$ cat src/rtl/seg_scan_ctrl.sv
// Round-robin scan controller for a bank of multiplexed 7-segment digits sharing one decoder.
// Inserts blank cycles between digit windows and shadows each digit's value for its whole window.
module seg_scan_ctrl #(
    parameter int NDIG  = 4,
    parameter int DIV   = 1000,
    parameter int BLANK = 2
) (
    input  logic            clk,
    input  logic            rst_n,
    input  logic            scan_en,
    input  logic            wr_en,
    input  logic [2:0]      wr_addr,
    input  logic [4:0]      wr_data,
    output logic [3:0]      digit_code,
    output logic [NDIG-1:0] dig_sel,
    output logic            frame_tick
);

    localparam int CNT_MAX = (DIV > BLANK) ? DIV : BLANK;
    localparam int CNT_W   = (CNT_MAX > 1) ? $clog2(CNT_MAX) : 1;
    localparam int IDX_W   = $clog2(NDIG);

    typedef enum logic {
        S_BLANK = 1'b0,
        S_DRIVE = 1'b1
    } state_t;

    typedef struct packed {
        logic       en;
        logic [3:0] code;
    } entry_t;

    state_t            state_q, state_d;
    logic [CNT_W-1:0]  cnt_q, cnt_d;
    logic [IDX_W-1:0]  idx_q, idx_d;
    entry_t            entry_q [NDIG];
    entry_t            entry_d [NDIG];
    logic [3:0]        code_q, code_d;
    logic [NDIG-1:0]   dig_sel_q, dig_sel_d;
    logic              frame_tick_q, frame_tick_d;

    entry_t            cur_entry;
    logic [NDIG-1:0]   cur_one_hot;

    assign cur_entry   = entry_q[idx_q];
    assign cur_one_hot = NDIG'(1) << idx_q;

    // NOTE: every signal gets a default at the top of always_comb so no path can infer a latch.
    always_comb begin
        state_d      = state_q;
        cnt_d        = cnt_q;
        idx_d        = idx_q;
        code_d       = code_q;
        dig_sel_d    = dig_sel_q;
        frame_tick_d = 1'b0;
        entry_d      = entry_q;

        if (wr_en && (int'(wr_addr) < NDIG)) begin
            entry_d[wr_addr[IDX_W-1:0]] = entry_t'(wr_data);
        end

        if (!scan_en) begin
            state_d   = S_BLANK;
            cnt_d     = '0;
            dig_sel_d = '0;
        end else begin
            case (state_q)
                S_BLANK: begin
                    if (cnt_q == CNT_W'(BLANK - 1)) begin
                        // Capture from the registered entry: a write on this same edge is not seen.
                        state_d   = S_DRIVE;
                        cnt_d     = '0;
                        code_d    = cur_entry.code;
                        dig_sel_d = cur_entry.en ? cur_one_hot : '0;
                    end else begin
                        cnt_d = cnt_q + 1'b1;
                    end
                end
                S_DRIVE: begin
                    if (cnt_q == CNT_W'(DIV - 1)) begin
                        state_d   = S_BLANK;
                        cnt_d     = '0;
                        dig_sel_d = '0;
                        if (idx_q == IDX_W'(NDIG - 1)) begin
                            idx_d        = '0;
                            frame_tick_d = 1'b1;
                        end else begin
                            idx_d = idx_q + 1'b1;
                        end
                    end else begin
                        cnt_d = cnt_q + 1'b1;
                    end
                end
                default: begin
                    state_d = S_BLANK;
                    cnt_d   = '0;
                end
            endcase
        end
    end

    // NOTE: the entry bank is a handful of flops rather than a RAM, so it is cleared in reset.
    always_ff @(posedge clk) begin
        if (!rst_n) begin
            state_q      <= S_BLANK;
            cnt_q        <= '0;
            idx_q        <= '0;
            code_q       <= '0;
            dig_sel_q    <= '0;
            frame_tick_q <= 1'b0;
            for (int i = 0; i < NDIG; i++) begin
                entry_q[i] <= '0;
            end
        end else begin
            state_q      <= state_d;
            cnt_q        <= cnt_d;
            idx_q        <= idx_d;
            code_q       <= code_d;
            dig_sel_q    <= dig_sel_d;
            frame_tick_q <= frame_tick_d;
            entry_q      <= entry_d;
        end
    end

    assign digit_code = code_q;
    assign dig_sel    = dig_sel_q;
    assign frame_tick = frame_tick_q;

endmodule

$ cat config.mk
export PLATFORM = ihp-sg13g2
export DESIGN_NAME = seg_scan_ctrl
export DESIGN_NICKNAME = d
export VERILOG_FILES = /design/src/rtl/seg_scan_ctrl.sv
export SDC_FILE = /design/constraint.sdc
export NUM_CORES = 1
export LEC_CHECK = 0
export CAP_MARGIN = 20
export CORE_ASPECT_RATIO = 0.75
export CORE_MARGIN = 22
export CORE_UTILIZATION = 30
export CTS_CLUSTER_SIZE = 7
export DETAILED_ROUTE_END_ITERATION = 10
export DONT_BUFFER_PORTS = 1
export PLACE_DENSITY = 0.55
export SETUP_SLACK_MARGIN = 0.4
export SLEW_MARGIN = 20
export SYNTH_ARGS = -nofsm -noshare
export SYNTH_HDL_FRONTEND = slang
export SYNTH_SLANG_ARGS = --single-unit
$ cat constraint.sdc
create_clock -name clk -period 1.3 [get_ports clk]
set_clock_uncertainty 0.2 [all_clocks]
set_input_delay 0.065 -clock clk [delete_from_list [all_inputs] [get_ports clk]]
set_output_delay 0.065 -clock clk [all_outputs]
set_load 0.01 [all_outputs]
; Yosys cells after proc, flatten, opt, wreduce, memory -nomap -nowiden
; Cells that the tools add are included.
[op_classes]
n_lt_le_gt_ge = 4
n_reduce_logical = 7
addsub = 2
mux = 18
n_bitwise = 3
shift = 1
eq_ne = 5
[ops]
columns = cell, count
row1 = $bwmux W20, 1
row2 = $mux W10, 2
row3 = $pmux W10 S2, 1
row4 = $mux W5, 3
row5 = $mux W4, 3
row6 = $add A10 B1 Y10 const B, 1
row7 = $bmux W5 S2, 1
row8 = $demux W5 S2, 1
row9 = $eq A10 B1 Y1 const B, 1
row10 = $eq A10 B10 Y1 const B, 1
row11 = $pmux W4 S2, 1
row12 = $ge A3 B3 Y1 const B, 2
row13 = $not A2 Y3, 2
row14 = $reduce_and A3 Y1, 2
row15 = $reduce_and A2 Y1, 2
row16 = $reduce_and A4 Y1, 1
row17 = $shl A1 B2 Y4 const A, 1
row18 = $lt A3 B1 Y1 const B, 1
row19 = $lt A3 B3 Y1 const B, 1
row20 = $mux W1, 3
row21 = $add A2 B1 Y2 const B, 1
row22 = $eq A2 B2 Y1 const B, 1
row23 = $logic_and A1 B1 Y1, 2
row24 = $mux W2, 1
row25 = 4 further kinds, 4
[word_totals]
regBits = 42
output_inout_bits = 9
word_cells = 54

; Longest topological paths before layout
; Gate-level depths: netlist of run 1.
[depth]
ltp_word = 7
depth_mapped = 6
depth_no_buf = 4

; Least setup slack after synthesis of run 1
; Ideal clock, no wire load.
[synth_timing]
kind = flip-flop to flip-flop
from = register cnt_q[0]
to = register idx_q[1]
required_ns = 0.978
path_slack_ns = 0.061
arrival_ns = 0.917
synth_period_minus_slack_ns = 1.239
setup_time_ns = 0.122
stages_incl_launch_ff = 6
path_cell_list = dfrbpq_1 -> nand3_1 -> or4_1 -> buf_4 -> nor3_2 -> mux2_1
[synth_via]
elab_chain_len = 2
[synth_rtl]
columns = element, line
row1 = from (decl), 34  ; logic [CNT_W-1:0] cnt_q, cnt_d;
row2 = from (signal assigned), 116  ; cnt_q <= cnt_d;
row3 = $eq A10 B10 Y1, 80  ; if (cnt_q == CNT_W'(DIV - 1)) begin
row4 = $reduce_and A3 Y1 (no line), n/a
row5 = to (signal assigned), 117  ; idx_q <= idx_d;
row6 = to (decl), 35  ; logic [IDX_W-1:0] idx_q, idx_d;
; Every way passes these cells.
; A chain may end at the register's enable or synchronous reset.

; Final worst setup path of run 1
[layout_timing]
from = register cnt_q[2]
to = register idx_q[1]
; The elaborated chain is that of the path after synthesis.

==> flow_summary.yaml, run 1 <==
yosys:
  syn_inst: 203
  yosysSeqAreaShare: 0.553
  synthMuxAreaShare: 0.0703
  yosys_register_bits: 42
  synth_area_sq_um: 3720
  synth_top_cell_by_area: "dfrbpq_1"
  yosysMostFrequentCell: "dfrbpq_1"
  ys_warn_count: 1
  synth_compound_area_frac: 0.0976
  ys.flop_type: "dfrbpq_1"
  synthXorXnorAreaFrac: 0.0351
  synth-simple-area-share: 0.206
  ys_top_cells_by_area: "dfrbpq_1 (55%), a21oi_1 (6.1%), mux4_1 (4.1%)"
  ys_top_cells_by_count: "dfrbpq_1 (42), a21oi_1 (25), nand2_1 (20)"
  avgSynthCellArea_sq_um: 18.3
  ys_types: 29
  synth_comb_area_leader: "simple AND/OR/NAND/NOR gates"
  yosysTopAreaCellShare: 0.553
final_layout:
  design_area_sq_um: 4740
  antenna_cells: 0
  layout-drive-gt1-share: 0.183
  finalNetCount: 303
  syn_to_final_growth_pct: 27.5
clocking:
  h-tree-depth: 3
  clock_sink_count: 42
  cts_made_buffers: 9
  cts_tree: "built"
  root_buffer: "buf_4"
  clk_latency_ps: 240
  clk_pin_slew_worst_paths_ps: 50
  ctsLongestPathBuffers: 2
floorplan:
  die_h_um: 140
  core_area_sq_um: 12100
  std_cell_rows: 25
  fp.dieW_um: 173
  taps: 0
  die-area_sq_um: 24200
  ios: 21
  initial_core_util: 0.307
worst_setup_path:
  startpoint: "cnt_q[2]"
  regToRegSetupSlack_ps: 90
  crit_path_end_kind: "flip-flop"
  crit_type: "reg -> reg"
  critical_path.startpoint_type: "flip-flop"
  crit_path_max_fanout: 4
  r2r_start: "cnt_q[2]"
  worstPathArrival_ps: 1140
  critPathRequiredTime_ps: 1220
drt:
  dr_wl_metal3_um: 3710
  ant_nets: 0
  wire_per_inst_um: 24.4
  wl_metal4_um: 134
  wirelength_um: 7200
  routed_via_density: 5.69
  drt_first_iter_violations: 55
  firstDrtPassIters: 4
  drc: 0
  metal2Wirelength_um: 3350
  via_count: 1680
place:
  dpl-instance-area_sq_um: 4080
  gp_congestion: 0.490
  io_buffers: 0
  hpwl_um: 5180
sta:
  drv_fanout: 0
  rsz0062_at_grt: "true"
  finalMaxSlewViolations: 0
  max_freq_mhz: 826
  worst_hold_slack_ps: -285
  relSlewSlack: 0.895
  setup_viol: 0
  fin_crit_sh: 0.932
  tns_ps: 0
  hold_viol: 34
  finalCriticalPeriod_ps: 1210
  worstMarginPinSlew_ps: 264
worst_hold_path:
  hp-class: "in -> reg"
  hp-start: "rst_n"
pwr:
  p_per_area_nw_per_um2: 523
  peakVddDrop_mv: 7.54
  leakage_nw: 481
global_routing:
  grt_use_total: 0.0423
  antenna_found_initial: 0
  grt-ovfl-total: 0
  grt_max_degree: 9
  grt_pass1_vias: 1788
  grt_pass1_wl_um: 11200
run:
  max_cap_viol_count: 0
status:
  failed_checks: "negative hold slack"
  status: "complete, but fails checks"
[metrics by stage]
stage                     cells   util  total power (W)  setup slack (ps)
after floorplan             244      -          0.00186               126
after global placement      252  0.337          0.00187              1.89
after detailed placement    252  0.337          0.00187              6.50
after CTS                   294  0.384          0.00248               117
after global routing        295  0.391          0.00256              30.8
final                       295  0.391          0.00248              88.8
[final cells by class]
| class | count | area [sq um] |
|---|---|---|
| clock inverters | 6 | 32.7 |
| fillers | 760 | 7370 |
| multi-input cells | 142 | 1610 |
| flip-flops and latches | 42 | 2070 |
| repair buffers | 47 | 539 |
| clock buffers | 9 | 131 |
| tie cells | 42 | 305 |
| inverters | 7 | 50.8 |
[cells by family after synthesis]
kind of cell	Yosys count
AND/OR/NAND/NOR	83
flip-flops	42
AO/OA/AOI/OAI	40
buffers and inverters	18
multiplexers	10
XOR/XNOR	9
other	1
[worst max-delay path, cell delays in order (launching register included)]
cell and delay [ps]:
dfrbpq_2 210, nand3_1 130, or4_1 270, nor3_2 110, mux2_1 180
[routing by layer]
metal | share of wire | GRT usage
Metal2 | 0.47 | 0.0908
Metal3 | 0.52 | 0.0780
Metal4 | 0.019 | 0.00170
Metal5 | 0 | 0
[power by group]
group	switching, W	internal, W
Combinational	0.0000659	0.0000574
Sequential	0.00000696	0.00176
Clock	0.000314	0.000268
[registers in the layout, summed over array words and instances, names as in the netlist]
register,cells
cnt_q,10
dig_sel,4
digit_code,4
entry_q,20
frame_tick,1
idx_q,2
state_q,1
[layout by cell type (no fill, tap or decap), types with 4 or more instances in the layout]
cell type / synthesis / layout
a21oi_1: 25 / 23
xnor2_1: 5 / 5
nand2_1: 20 / 19
nand4_1: 9 / 9
nand3_1: 11 / 11
buf_4: 1 / 10
nor2_1: 15 / 11
and2_1: 5 / 5
dfrbpq_2: 0 / 8
xor2_1: 4 / 4
o21ai_1: 15 / 15
dlygate4sd3_1: 0 / 10
nor3_2: 1 / 5
buf_8: 0 / 4
dfrbpq_1: 42 / 34
buf_2: 3 / 11
nand2b_1: 7 / 6
buf_1: 7 / 19
nor4_2: 2 / 4
nor2_2: 0 / 4
mux2_1: 6 / 6
inv_1: 6 / 12
mux4_1: 4 / 4
tiehi: 1 / 42
[worst paths after layout]
path	end	cells past startpoint
setup / recovery	idx_q[1]	4
hold / removal	entry_q[10]	1
hold reg to reg	entry_q[8]	2
setup reg to reg	idx_q[1]	4
[repair_timing]
action,4_1_cts,5_1_grt
gates resized for setup,18,21
hold buffers,11,1
setup buffers,16,0
cloned,0,0
endpoints found under the hold margin,31,32
pin swaps,23,6
endpoints found under the setup margin,20,36
No activity file was read; power rests on OpenSTA's default activity.
==> run 2: changes to the inputs <==
--- a/config.mk
+++ b/config.mk
@@ -5,6 +5,7 @@
 export SDC_FILE = /design/constraint.sdc
 export NUM_CORES = 1
 export LEC_CHECK = 0
+export ABC_AREA = 1
 export CAP_MARGIN = 20
 export CORE_ASPECT_RATIO = 0.75
 export CORE_MARGIN = 22
==> run 2 against run 1 <==
  * The run still ends with negative hold slack unresolved
  * Sequential power about the same
  * Cell area decreased by 1.7%
  * Total power increased by 0.24%
  * Clock power about the same
  * Combinational power decreased by 9.8%
  * Setup slack improved by 33 ps
  * Critical path type unchanged
==> flow_summary.yaml, run 2 <==
status:
  status: "complete, but fails checks"
  failed_checks: "negative hold slack"
worst_setup_path:
  worstPathArrival_ps: 1090
  critPathRequiredTime_ps: 1210
  critical_path.startpoint_type: "flip-flop"
  crit_type: "reg -> reg"
  crit_path_end_kind: "flip-flop"
  crit_path_max_fanout: 4
yosys:
  ys_top_cells_by_count: "dfrbpq_1 (42), inv_1 (34), o21ai_1 (30)"
  ys.flop_type: "dfrbpq_1"
  synthMuxAreaShare: 0
  ys_top_cells_by_area: "dfrbpq_1 (56%), o21ai_1 (7.3%), a21oi_1 (6.6%)"
  synth_compound_area_frac: 0.140
  yosysMostFrequentCell: "dfrbpq_1"
  ys_warn_count: 1
  avgSynthCellArea_sq_um: 15.4
  synth_area_sq_um: 3710
  synth_top_cell_by_area: "dfrbpq_1"
  synth_comb_area_leader: "simple AND/OR/NAND/NOR gates"
  synthXorXnorAreaFrac: 0.00783
  synth-simple-area-share: 0.230
  ys_types: 21
  yosysTopAreaCellShare: 0.555
  yosysSeqAreaShare: 0.555
  syn_inst: 240
  yosys_register_bits: 42
drt:
  drc: 0
  wire_per_inst_um: 20.3
  wirelength_um: 6710
  routed_via_density: 5.14
  firstDrtPassIters: 4
  wl_metal4_um: 94
  dr_wl_metal3_um: 3220
  ant_nets: 0
  via_count: 1700
  metal2Wirelength_um: 3390
  drt_first_iter_violations: 89
pwr:
  p_int_w: 0.00210
  switching_share: 0.153
  power_frac_seq: 0.722
  switchingPower_w: 0.000379
  peakVddDrop_mv: 12.0
  p_per_area_nw_per_um2: 533
  leakage_nw: 481
  clkPwrFrac: 0.234
  combinationalPowerShare: 0.045
clocking:
  cts_tree: "built"
  clock_sink_count: 42
  clk_latency_ps: 230
  root_buffer: "buf_4"
  hold_buffers: 1
  cts_made_buffers: 9
  ctsLongestPathBuffers: 2
  h-tree-depth: 3
  clk_pin_slew_worst_paths_ps: 50
final_layout:
  multiInputGateArea_sq_um: 1520
  fin_util: 0.385
  syn_to_final_growth_pct: 25.7
  layout_commonest_cell: "tiehi"
  regArea_sq_um: 2080
  antenna_cells: 0
  largest_register: "entry_q"
  final_cell_mix: "tiehi (42), inv_1 (35), dfrbpq_1 (32)"
  layout-drive-gt1-share: 0.224
  top_regs: "entry_q x20, cnt_q x10"
  finalNetCount: 338
  nFillCells: 783
  largest_reg_flops: 20
place:
  hpwl_um: 4800
  gp_congestion: 0.461
  io_buffers: 0
sta:
  finalCriticalPeriod_ps: 1180
  relSlewSlack: 0.923
  max_freq_mhz: 849
  fin_crit_sh: 0.907
  hold_viol: 42
  finalMaxSlewViolations: 0
  rsz0062_at_grt: "true"
  tns_ps: 0
  worstMarginPinSlew_ps: 194
  setup_viol: 0
  drv_fanout: 0
  worst_hold_slack_ps: -276
floorplan:
  die_h_um: 140
  fp.dieW_um: 172
  taps: 0
  die-area_sq_um: 24200
  initial_core_util: 0.306
  core_area_sq_um: 12100
  std_cell_rows: 25
  ios: 21
run:
  max_cap_viol_count: 0
global_routing:
  grt_pass1_vias: 1750
  grt_use_total: 0.0397
  antenna_found_initial: 0
  grt_pass1_wl_um: 10500
  grt-ovfl-total: 0
  grt_max_degree: 25
worst_hold_path:
  hp-class: "in -> reg"
==> run 2: changes by cell type in the layout (fill, tap and decap cells not counted), moves of 5 or more <==
cell           before  now
buf_1              19   31
nand2_2             1   14
mux2_1              6    0
nand4_1             9    1
nor3_1              0    9
inv_1              12   35
nand2b_1            6    0
o21ai_1            15   30
dlygate4sd3_1      10    1
nor2_2              4    9
buf_2              11    4
nor2_1             11   16
and2_1              5    0
==> run 2: worst paths after layout <==
check / from / endpoint / slack (ps) / depth (start not counted)
worst min-delay path: rst_n / entry_q[17] / -280 / 2
worst max register to register: cnt_q[6] / idx_q[0] / 120 / 7
worst min register to register: entry_q[13] / entry_q[13] / 90 / 2
worst max-delay path: cnt_q[6] / idx_q[0] / 120 / 7
==> run 2: cells by family after synthesis <==
kind of cell,Yosys count
simple gates,96
compound gates,57
flops,42
buf+inv,42
xor+xnor,2
other cells,1
==> run 2: layout make-up <==
cell class                 instances  share of cell area
clock buffer                      10              0.0296
clock inverter                     6             0.00701
inverter                          36              0.0471
multi-input combinational        155               0.326
sequential                        42               0.445
tie                               42              0.0654
timing repair buffer              40              0.0794
==> run 2: what timing repair did <==
| item | 4_1_cts | 5_1_grt |
|---|---|---|
| endpoints found under the setup margin | 20 | 22 |
| hold endpoints to repair | 39 | 42 |
| setup buffers | 16 | 9 |
| gates resized for setup | 30 | 9 |
| pin swaps | 19 | 15 |
==> run 2: worst max-delay path: stages, from the launching register on <==
cell	delay [ps]
dfrbpq_2	200
nand2_2	60
inv_2	30
nand3b_1	130
nor2_2	130
nand3_1	140
xnor2_1	120
nor2_1	50
==> run 2: power by group through the flow <==
stage / clock [W] / combinational [W] / sequential [W]
after floorplan: 0 / 0.0000688 / 0.00181
after global placement: 0 / 0.0000804 / 0.00182
after detailed placement: 0 / 0.0000807 / 0.00182
after CTS: 0.000610 / 0.0000985 / 0.00179
after global routing: 0.000657 / 0.000126 / 0.00179
final: 0.000581 / 0.000111 / 0.00179
==> run 2: through the flow <==
| step | area (sq um) | std cells | hold slack (ps) | worst slack, ps | power, W |
|---|---|---|---|---|---|
| final | 4660 | 331 | -276 | 121 | 0.00248 |
| after CTS | 4520 | 322 | -283 | 134 | 0.00250 |
| after detailed placement | 4090 | 289 | -32.8 | 69.6 | 0.00190 |
| after global placement | 4090 | 289 | -35.2 | 63.8 | 0.00190 |
| after floorplan | 4020 | 281 | -14.2 | 216 | 0.00188 |
| after global routing | 4660 | 331 | -289 | 46.0 | 0.00257 |
==> run 2: metal layers <==
metal / share of wire / global-route usage
Metal2: 0.51 / 0.0888
Metal4: 0.014 / 0
Metal3: 0.48 / 0.0717
Metal5: 0 / 0
